===== src/rtl/nibble_serial_adder.sv =====
// nibble_serial_adder
// Drives one 4-bit slice per clock into an external carry_skip_adder,
// least significant nibble first. The carry is chained through a register,
// and the full-width sum and carry-out are assembled from the slices.
// A start/busy/done handshake lets one small adder serve a wide add.
module nibble_serial_adder #(
  parameter int NIBBLES = 4
) (
  input  logic                 clk,
  input  logic                 rst,
  input  logic                 start,
  input  logic [4*NIBBLES-1:0] a,
  input  logic [4*NIBBLES-1:0] b,
  input  logic                 cin,
  output logic [3:0]           add_a,
  output logic [3:0]           add_b,
  output logic                 add_c0,
  input  logic [3:0]           add_s,
  input  logic                 add_cout,
  output logic                 busy,
  output logic                 done,
  output logic [4*NIBBLES-1:0] sum,
  output logic                 cout
);

  localparam int W     = 4 * NIBBLES;
  localparam int IDX_W = $clog2(NIBBLES);
  localparam logic [IDX_W-1:0] LAST = IDX_W'(NIBBLES - 1);

  typedef enum logic [1:0] {
    IDLE = 2'd0,
    RUN  = 2'd1,
    DONE = 2'd2
  } state_t;

  state_t           r_state;
  state_t           w_next;
  logic [IDX_W-1:0] r_idx;
  logic [W-1:0]     r_a;
  logic [W-1:0]     r_b;
  logic [W-1:0]     r_part;
  logic [W-1:0]     r_sum;
  logic             r_carry;
  logic             r_cout;
  logic [IDX_W+1:0] w_bit;
  logic             w_last;

  // Bit offset of the active slice, and whether it is the top slice.
  assign w_bit  = {r_idx, 2'b00};
  assign w_last = (r_idx == LAST);

  // State register; reset abandons any in-flight operation.
  always_ff @(posedge clk) begin
    if (rst) begin
      r_state <= IDLE;
    end else begin
      r_state <= w_next;
    end
  end

  // Next-state decode and the combinational slice mux toward the adder.
  always_comb begin
    w_next = r_state;
    add_a  = 4'd0;
    add_b  = 4'd0;
    add_c0 = 1'b0;
    case (r_state)
      IDLE: begin
        if (start) begin
          w_next = RUN;
        end
      end
      RUN: begin
        add_a  = r_a[w_bit +: 4];
        add_b  = r_b[w_bit +: 4];
        add_c0 = r_carry;
        if (w_last) begin
          w_next = DONE;
        end
      end
      DONE: begin
        w_next = IDLE;
      end
      default: begin
        w_next = IDLE;
      end
    endcase
  end

  // Operand capture; operands are free to change once accepted.
  always_ff @(posedge clk) begin
    if (!rst && (r_state == IDLE) && start) begin
      r_a <= a;
      r_b <= b;
    end
  end

  // Slice index, carry chain, partial sum and the held result.
  always_ff @(posedge clk) begin
    if (rst) begin
      r_idx   <= '0;
      r_carry <= 1'b0;
      r_part  <= '0;
      r_sum   <= '0;
      r_cout  <= 1'b0;
    end else begin
      case (r_state)
        IDLE: begin
          if (start) begin
            r_carry <= cin;
            r_idx   <= '0;
          end
        end
        RUN: begin
          r_part[w_bit +: 4] <= add_s;
          r_carry            <= add_cout;
          if (w_last) begin
            // Top slice comes straight from the adder; lower slices are stored.
            r_idx  <= '0;
            r_sum  <= {add_s, r_part[W-5:0]};
            r_cout <= add_cout;
          end else begin
            r_idx <= r_idx + IDX_W'(1);
          end
        end
        default: begin
        end
      endcase
    end
  end

  assign busy = (r_state != IDLE);
  assign done = (r_state == DONE);
  assign sum  = r_sum;
  assign cout = r_cout;

endmodule

===== config.mk =====
export PLATFORM = ihp-sg13g2
export DESIGN_NAME = nibble_serial_adder
export DESIGN_NICKNAME = d
export VERILOG_FILES = /design/src/rtl/nibble_serial_adder.sv
export SDC_FILE = /design/constraint.sdc
export NUM_CORES = 1
export LEC_CHECK = 0
export BUFFER_PORTS_ARGS = -buffer_cell sg13g2_buf_4
export CAP_MARGIN = 30
export CORE_ASPECT_RATIO = 1.2
export CORE_MARGIN = 24
export CORE_UTILIZATION = 54
export CTS_BUF_LIST = sg13g2_buf_8
export DETAILED_ROUTE_END_ITERATION = 7
export HOLD_SLACK_MARGIN = 0.15
export PLACE_DENSITY_LB_ADDON = 0.05
export SETUP_SLACK_MARGIN = 0.05
export SYNTH_ARGS = -nofsm -noshare
export SYNTH_HDL_FRONTEND = slang
export SYNTH_SLANG_ARGS = --single-unit
export TNS_END_PERCENT = 100

===== constraint.sdc =====
create_clock -name clk -period 1.2 [get_ports clk]
set_input_delay 0.24 -clock clk [delete_from_list [all_inputs] [get_ports clk]]
set_output_delay 0.24 -clock clk [all_outputs]
set_load 0.1 [all_outputs]

; Word level (Yosys, flattened, before mapping)
; Cells that the tools add are included.
[word_totals]
register_bits = 70
inputBits = 41
out_inout_bits = 28
wordCells = 40
[classes]
n_addsub = 2
eq_ne = 5
n_shift = 4
n_mux = 12
n_reduce_logical = 9
[ops]
columns = op, count
row1 = $shiftx A16 B5 Y4, 2
row2 = $bwmux W16, 1
row3 = $shift A4 B6 Y16 const A, 1
row4 = $shiftx A4 B6 Y16, 1
row5 = $mux W2, 4
row6 = $mux W4, 2
row7 = $pmux W2 S2, 2
row8 = $neg A4 Y6, 1
row9 = $reduce_and A2 Y1, 3
row10 = $eq A2 B2 Y1 const B, 2
row11 = $ne A2 B2 Y1 const B, 2
row12 = $reduce_bool A2 Y1, 2
row13 = $add A2 B1 Y2 const B, 1
row14 = $eq A2 B1 Y1 const B, 1
row15 = $logic_and A1 B1 Y1, 2
row16 = $logic_not A2 Y1, 1
row17 = $mux W1, 2
row18 = $pmux W1 S2, 1
row19 = $logic_not A1 Y1, 1

; Depth between registers and ports, before layout
; Gate-level depths: netlist of the first run.
[logic_depth]
ltp_word = 3
mapped_depth = 6
mapped_depth_nobuf = 3

; Worst setup path before layout of the first run
; OpenSTA, ideal clock, no wires.
[synth_timing]
kind = flip-flop to output port
from = reg r_state[0]
to = out add_c0
t_arrival_ns = 1.130
t_required_ns = 0.960
slack_ns = -0.170
path_stages_with_launch = 5
cell_sequence = dfrbpq_1 > nand2b_1 > buf_2 > buf_2 > nor2_1
[synth_via]
elab_chain_len = 2
[synth_lines]
columns = element, line_no
row1 = from (decl), 36  ; state_t r_state;
row2 = from (signal assigned), 57  ; r_state <= w_next;
row3 = $eq A2 B1 Y1, 67  ; case (r_state)
row4 = $mux W1, 67
row5 = to (decl), 17  ; output logic add_c0,
; No other way between the ends.

; Final worst setup path of the first run
[layout_timing]
from = reg r_idx[1]
to = out add_a[3]
[layout_via]
elab_chain_len = 2
[layout_lines]
columns = element, line_no
row1 = from (decl), 38  ; logic [IDX_W-1:0] r_idx;
row2 = from (signal assigned), 123  ; r_idx <= r_idx + IDX_W'(1);
row3 = $shiftx A16 B5 Y4, 74  ; add_a = r_a[w_bit +: 4];
row4 = $mux W4, 67
row5 = to (decl), 15  ; output logic [3:0] add_a,
; No other way between the ends.

==> qor_table.md, run 1 <==
| Result | This run |
| --- | --- |
| Fillers | 418 |
| Number of buffers added on ports | 68 |
| Detailed-placement wirelength estimate | 8150 µm |
| Sequential fraction of the synthesis area | 0.571 |
| Number of violations reported at the end of detailed-routing iteration 0 | 86 |
| Synth Flop Type | dfrbpq_1 |
| Number of max-fanout violations in the final report | 1 |
| Weighted congestion reported at the end of routability-driven placement | 0.494 |
| Flip-flop and latch count after synthesis | 66 |
| Number of cells after detailed placement | 393 |
| Path type of the worst min-delay path | input pin to flop |
| Period utilisation layout | 0.999 |
| Final min period | 1.20 ns |
| Beginning of the worst register-to-register path | r_state[1] |
| Violations in the final reports | max-fanout violations |
| Post-detailed-route DRC marker count | 0 |
| Internal power | 4800 µW |
| Initial Utilization | 0.555 |
| GR Overflow Total | 0 |
| Peak supply drop | 6690 µV |
| Fraction of layout instances using a drive strength above 1 | 0.253 |
| Die height | 160 µm |
| Clock latency at the later pin of the worst-skew pair | 0.23 ns |
| X dimension of the die | 142 µm |
| Power, Total | 5890 µW |
| Kind of end point of the critical path | output pin |
| Mapped Cells | 250 |
| Worst r2r dst | cout |
| Number of nets in the layout | 459 |
| Overall routing resource usage | 0.0652 |
| Leakage power figure | 0.220 µW |
| Transition time of the tightest slew-check pin | 0.209 ns |
| Number of cells traversed by the worst register-to-register path | 5 |
| Number of detailed-routing iterations run before antenna repair | 4 |
| Total Die Area | 0.0227 mm² |
| Count of synthesis-stage warnings from yosys | 1 |
| Wire length of the first global-routing pass | 15800 µm |
| Fmax | 834 MHz |
| Number of unique standard cell types used by synthesis | 27 |
| Slew HR | 0.916 |
| Critical Setup Path Class | flop to output pin |
| Largest fanout on the critical path | 7 |
| Data required time of the critical path | 0.96 ns |
| Unrepaired setup endpoints after global routing | true |
| Number of hold violations in the final report | 0 |
| Post-synthesis cell type with the largest combined area | dfrbpq_1 |
| Startpoint type of the worst setup path | flop |
| Ant diodes | 0 |
| Sequential Area | 0.00324 mm² |
| Sw frac | 0.185 |
| H-tree levels | 4 |
| Multi-input gate area in the final layout | 0.00208 mm² |
| Average instance area after synthesis | 22.7 µm² |
| Worst reg2reg setup slack | 0.15 ns |
| Most area-consuming cells after synthesis | dfrbpq_1 57%, mux2_1 13%, mux4_1 5.4% |
| Worst setup path start | r_idx[1] |
| Root buffer selected by CTS | buf_8 |
| Reg power frac | 0.576 |
| Run status | finished, violations left |
| Area Growth Syn to Fin | 36.5% |
| Mean routed wirelength per cell | 23.9 µm |
| Capturing element of the worst setup path | add_a[3] |
| Vias per std cell | 5.21 |
| Crit path arrival time | 0.96 ns |
| Share of the synthesized area in the top cell type | 0.571 |
| Core Region | 0.0102 mm² |
| Combinational fraction of design power | 0.137 |
| Commonest cells in the netlist | 66 x dfrbpq_1, 40 x mux2_1, 26 x o21ai_1, 23 x a21oi_1, 21 x nand3_1 |
| Clock tree from TritonCTS | done |
| Number of clock buffers inserted by TritonCTS | 17 |
| Power density over the cells | 761 mW/mm² |
| # Max-Cap Violations | 0 |
| Final max-slew violation count | 0 |
| Largest buffer count on any clock path | 2 |
| Site row count | 29 |
| Area of the mapped netlist | 0.00567 mm² |
| Clock Pin Slew Worst Setup and Hold Paths | 0.03 ns |
| Relative contribution of the clock network to total power | 0.287 |
| Routed WL | 10300 µm |
| Final std cells w/o fill | 430 |
| Post-route ant nets | 0 |
| Number of global-route vias before repair | 2313 |
| Maximum number of pins on one net before global-route repair | 17 |
| Top Ports | 69 |
| Total via count in the routed design | 2239 |
| Clock Sink Count | 66 |
| Worst clock skew | 0.00551 ns |
| Switch Pwr | 1090 µW |
| Total of endpoints with negative setup slack in the final report | 0 |
| Most common cell in the netlist | dfrbpq_1 |
| Number of antenna violations at the first check in global routing | 0 |
| Number of tapcells | 0 |
## power by group through the flow
stage          sequential [µW]  combinational, µW  clock (µW)
4_1_cts                   3400                782        1720
6_report                  3390                806        1690
5_1_grt                   3410                862        1800
3_5_place_dp              3420                728           0
2_1_floorplan             3380                553           0
3_3_place_gp              3410                718           0
## critical path, cell delays in order (launching register included)
cell and delay (ns):
dfrbpq_2 0.20, buf_8 0.10, mux4_1 0.23, and2_2 0.11, buf_16 0.09
## timing repair
| item | in CTS | in global routing |
|---|---|---|
| hold buffers | 0 | 0 |
| setup buffers | 4 | 2 |
| endpoints found under the setup margin | 9 | 10 |
| hold endpoints to repair | 0 | 0 |
| pin swaps | 3 | 2 |
| resized for setup | 13 | 7 |
## metrics by stage
| stage | utilization | setup TNS, ns | cell area (µm²) | hold slack, ns | setup WS [ns] |
|---|---|---|---|---|---|
| 2_1_floorplan | - | 0 | 6150 | 0.276 | 0.0498 |
| 3_3_place_gp | 0.692 | 0 | 7060 | 0.280 | 0.141 |
| 3_5_place_dp | 0.692 | 0 | 7060 | 0.288 | 0.125 |
| 4_1_cts | 0.751 | -0.0967 | 7670 | 0.194 | -0.0222 |
| 5_1_grt | 0.758 | -0.313 | 7740 | 0.183 | -0.0462 |
| 6_report | 0.758 | 0 | 7740 | 0.201 | 0.00166 |
## flip-flops by register name (all words and copies together), names as in the netlist
name     count
r_a         16
sum         16
r_part      12
r_idx        2
cout         1
r_b         16
r_carry      1
r_state      2
## area by class of cell
type                       count  share of cell area
inverter                       2             0.00141
clock buffer                  17              0.0518
multi-input combinational    160               0.269
timing repair buffer         105               0.188
sequential                    66               0.419
tie                           66              0.0619
clock inverter                14             0.00985
## worst min path at each step
stage,from,to,cells past startpoint
floorplan,r_part[0],sum[0],2
global placement,r_part[9],sum[9],2
detailed placement,r_part[11],sum[11],2
CTS,add_s[0],r_part[4],3
global route,add_s[0],sum[12],3
finish,add_s[0],sum[12],3
## cells in the final DEF, fill, tap and decap left out, drive strengths merged
cell type	instances
a21oi	23
mux2	40
tiehi	66
a221oi	1
nor3	2
inv	16
nor2b	16
o21ai	26
and2	9
nand2	3
dfrbpq	66
or2	1
buf	122
and3	1
nand3	21
nor2	3
a22oi	1
nand2b	5
mux4	8
## layer usage
metal / routed length (µm) / part of all wire / track usage
Metal5: 0 / 0 / 0
Metal4: 399 / 0.039 / 0.00161
Metal3: 3720 / 0.36 / 0.0872
Metal2: 6170 / 0.60 / 0.183
## kinds of logic after synthesis
family / after synthesis / share of synthesized area
other: 1 / 0.00128
buffers and inverters: 23 / 0.0634
AOI/OAI and AO/OA: 51 / 0.0829
muxes: 48 / 0.182
DFF: 66 / 0.571
and+or+nand+nor: 61 / 0.0999
(Power assumes the default switching activity.)
==> run 2: changes to the inputs <==
--- a/config.mk
+++ b/config.mk
@@ -7,14 +7,18 @@
 export LEC_CHECK = 0
 export BUFFER_PORTS_ARGS = -buffer_cell sg13g2_buf_4
 export CAP_MARGIN = 30
+export CELL_PAD_IN_SITES_DETAIL_PLACEMENT = 1
+export CELL_PAD_IN_SITES_GLOBAL_PLACEMENT = 2
 export CORE_ASPECT_RATIO = 1.2
 export CORE_MARGIN = 24
-export CORE_UTILIZATION = 54
+export CORE_UTILIZATION = 40
 export CTS_BUF_LIST = sg13g2_buf_8
+export CTS_CLUSTER_DIAMETER = 100
 export DETAILED_ROUTE_END_ITERATION = 7
 export HOLD_SLACK_MARGIN = 0.15
 export PLACE_DENSITY_LB_ADDON = 0.05
 export SETUP_SLACK_MARGIN = 0.05
+export SKIP_CTS_REPAIR_TIMING = 1
 export SYNTH_ARGS = -nofsm -noshare
 export SYNTH_HDL_FRONTEND = slang
 export SYNTH_SLANG_ARGS = --single-unit
==> run 2 against run 1 <==
Count of clock-buffer cells in the layout unchanged. Combinational power increased by 1%. The flow still finishes with violations (max-fanout violations). Die area increased by 23%. Power increased by 0.56%. Critical path type unchanged. Via count decreased by 2.5%. Utilization decreased by 18 points. Fmax increased by 0.64%. Worst setup slack improved by 0.0076 ns.
==> qor_table.md, run 2 (synthesis results as in run 1) <==
| Result | This run | vs previous |
| --- | --- | --- |
| Run status | finished, violations left |  |
| Violations in the final reports | max-fanout violations |  |
| Commonest non-fill, non-tap cell in the layout | tiehi |  |
| Critical Setup Path Class | flop to output pin |  |
| Root buffer selected by CTS | buf_8 |  |
| Period utilisation layout | 0.992 | -0.00633 |
| Post-route cell area | 0.00778 mm² | +0.56% |
| Die height | 178 µm | +11% |
| Power density over the cells | 761 mW/mm² | about the same |
| Unrepaired setup endpoints after global routing | true |  |
| H-tree levels | 4 | unchanged |
| Largest fanout on the critical path | 8 | +1 |
| Total of endpoints with negative setup slack in the final report | 0 | unchanged |
| Number of hold violations in the final report | 0 | unchanged |
| Number of detailed-routing iterations run before antenna repair | 4 | unchanged |
| Data required time of the critical path | 0.96 ns | about the same |
| Kind of end point of the critical path | output pin |  |
| Startpoint type of the worst setup path | flop |  |
| Slowest cell on the critical path | mux4_1 |  |
| Final min period | 1.19 ns | -0.00760 ns |
| Slew HR | 0.909 | -0.00734 |
| Fraction of layout instances using a drive strength above 1 | 0.253 | unchanged |
| Fmax | 840 MHz | +0.64% |
| Commonest non-fill, non-tap cells in the layout | 66 x tiehi, 63 x dfrbpq_1, 62 x buf_4, 40 x mux2_1, 29 x buf_8 |  |
| Overall routing resource usage | 0.0568 | -0.00839 |
| Wire length of the first global-routing pass | 17100 µm | +8.2% |
| Clock Pin Slew Worst Setup and Hold Paths | 0.03 ns | about the same |
| Peak supply drop | 13700 µV | +100% |
| Global-route Metal2 utilization | 0.149 | -0.0336 |
| Path type of the worst min-delay path | input pin to flop |  |
| Sum Neg Setup Slack | 0 ns | unchanged |
| Number of global-route vias before repair | 2505 | +8.3% |
| Number of clock buffers inserted by TritonCTS | 17 | unchanged |
| Number of tapcells | 0 | unchanged |
| Detailed-placement wirelength estimate | 8790 µm | +7.8% |
| Cells along the critical path | buf_16, mux4_1, and2_1, buf_8 |  |
| Ant diodes | 0 | unchanged |
| Final max-slew violation count | 0 | unchanged |
| X dimension of the die | 157 µm | +11% |
| Number of violations reported at the end of detailed-routing iteration 0 | 86 | unchanged |
| Post-route ant nets | 0 | unchanged |
| Global routing Metal4 resource utilization | 0 | -0.00161 |
| Core Region | 0.0135 mm² | +33% |
| Weighted congestion reported at the end of routability-driven placement | 0.475 | -3.9% |
| Mean routed wirelength per cell | 25.7 µm | +7.3% |
| Total cell area at the placement stage | 0.00711 mm² | +0.64% |
| Area Growth Syn to Fin | 37.3% |  |
| Total Die Area | 0.0279 mm² | +23% |
| Site row count | 33 | +14% |
| Transition time of the tightest slew-check pin | 0.228 ns | +0.0184 ns |
| Vias per std cell | 5.07 | -2.5% |
| Maximum single-stage delay on the critical path | 0.22 ns | about the same |
| Top Ports | 69 | unchanged |
| Routed WL | 11000 µm | +7.3% |
| GR Overflow Total | 0 | unchanged |
| Clock Sink Count | 66 | unchanged |
| Number of nets in the layout | 459 | unchanged |
| Post-detailed-route DRC marker count | 0 | unchanged |
| Clock latency at the later pin of the worst-skew pair | 0.22 ns | about the same |
| Leakage power figure | 0.382 µW | +73% |
| Worst reg2reg setup slack | 0.14 ns | about the same |
| Total via count in the routed design | 2182 | -2.5% |
| Initial Utilization | 0.419 | -0.136 |
| Worst clock skew | 0.00451 ns | -0.000996 ns |
| Maximum number of pins on one net before global-route repair | 17 | unchanged |
| Crit path arrival time | 0.95 ns | about the same |
| Largest buffer count on any clock path | 2 | unchanged |
| Number of antenna violations at the first check in global routing | 0 | unchanged |
| Number of buffers added on ports | 68 | unchanged |
| # Max-Cap Violations | 0 | unchanged |
| Number of max-fanout violations in the final report | 1 | unchanged |
| Clock tree from TritonCTS | done |  |
| Most Used Layer, Global Route | Metal2 |  |
| Metal3 usage | 0.0854 | -0.00179 |
run 2: cell count changes in the layout (fill, tap and decap cells not counted):
| cell | delta |
|---|---|
| buf_2 | -4 |
| buf_4 | +2 |
| buf_8 | +2 |
| and2_1 | +1 |
| and2_2 | -1 |
| nand2b_1 | -1 |
| nand2b_2 | +1 |
run 2: layer usage:
layer / vias to the layer above / wire length, µm
Metal3: 6 / 4530
Metal2: 937 / 6500
Metal4: 0 / 19
Metal1: 1239 / -
Metal5: - / 0
run 2: path summary, 6_finish.rpt:
path / from / endpoint / depth (start not counted)
max: r_idx[1] / add_b[1] / 4
max reg2reg: r_idx[1] / sum[12] / 5
min: rst / cout / 2
min reg2reg: r_part[2] / sum[2] / 2
run 2: final cells by class:
type	count	area [µm²]
fillers	855	5750
inverters	2	10.9
tie cells	66	479
flip-flops and latches	66	3240
multi-input cells	160	2080
repair buffers	105	1490
clock buffers	17	401
clock inverters	14	76.2
run 2: report_power, final:
group	total, µW	internal, µW	switching, µW
clock	1710	1060	645
combinational	818	441	378
sequential	3390	3300	91.7
total	5920	4800	1110
run 2: critical path, delay by kind of cell, from the launching register on:
kind	cells	cell delay [ns]
mux	1	0.22
buf+inv	2	0.21
flops	1	0.21
simple gates	1	0.09
run 2: per-stage QoR:
step                utilization  power, µW  cells  worst slack [ns]  hold WS, ns
global placement          0.525       4160    393             0.148        0.280
floorplan                     -       3930    315            0.0498        0.276
finish                    0.575       5920    430           0.00926        0.178
CTS                       0.560       5910    424            -0.112        0.169
global route              0.575       6150    430           -0.0533        0.170
detailed placement        0.525       4170    393             0.139        0.287
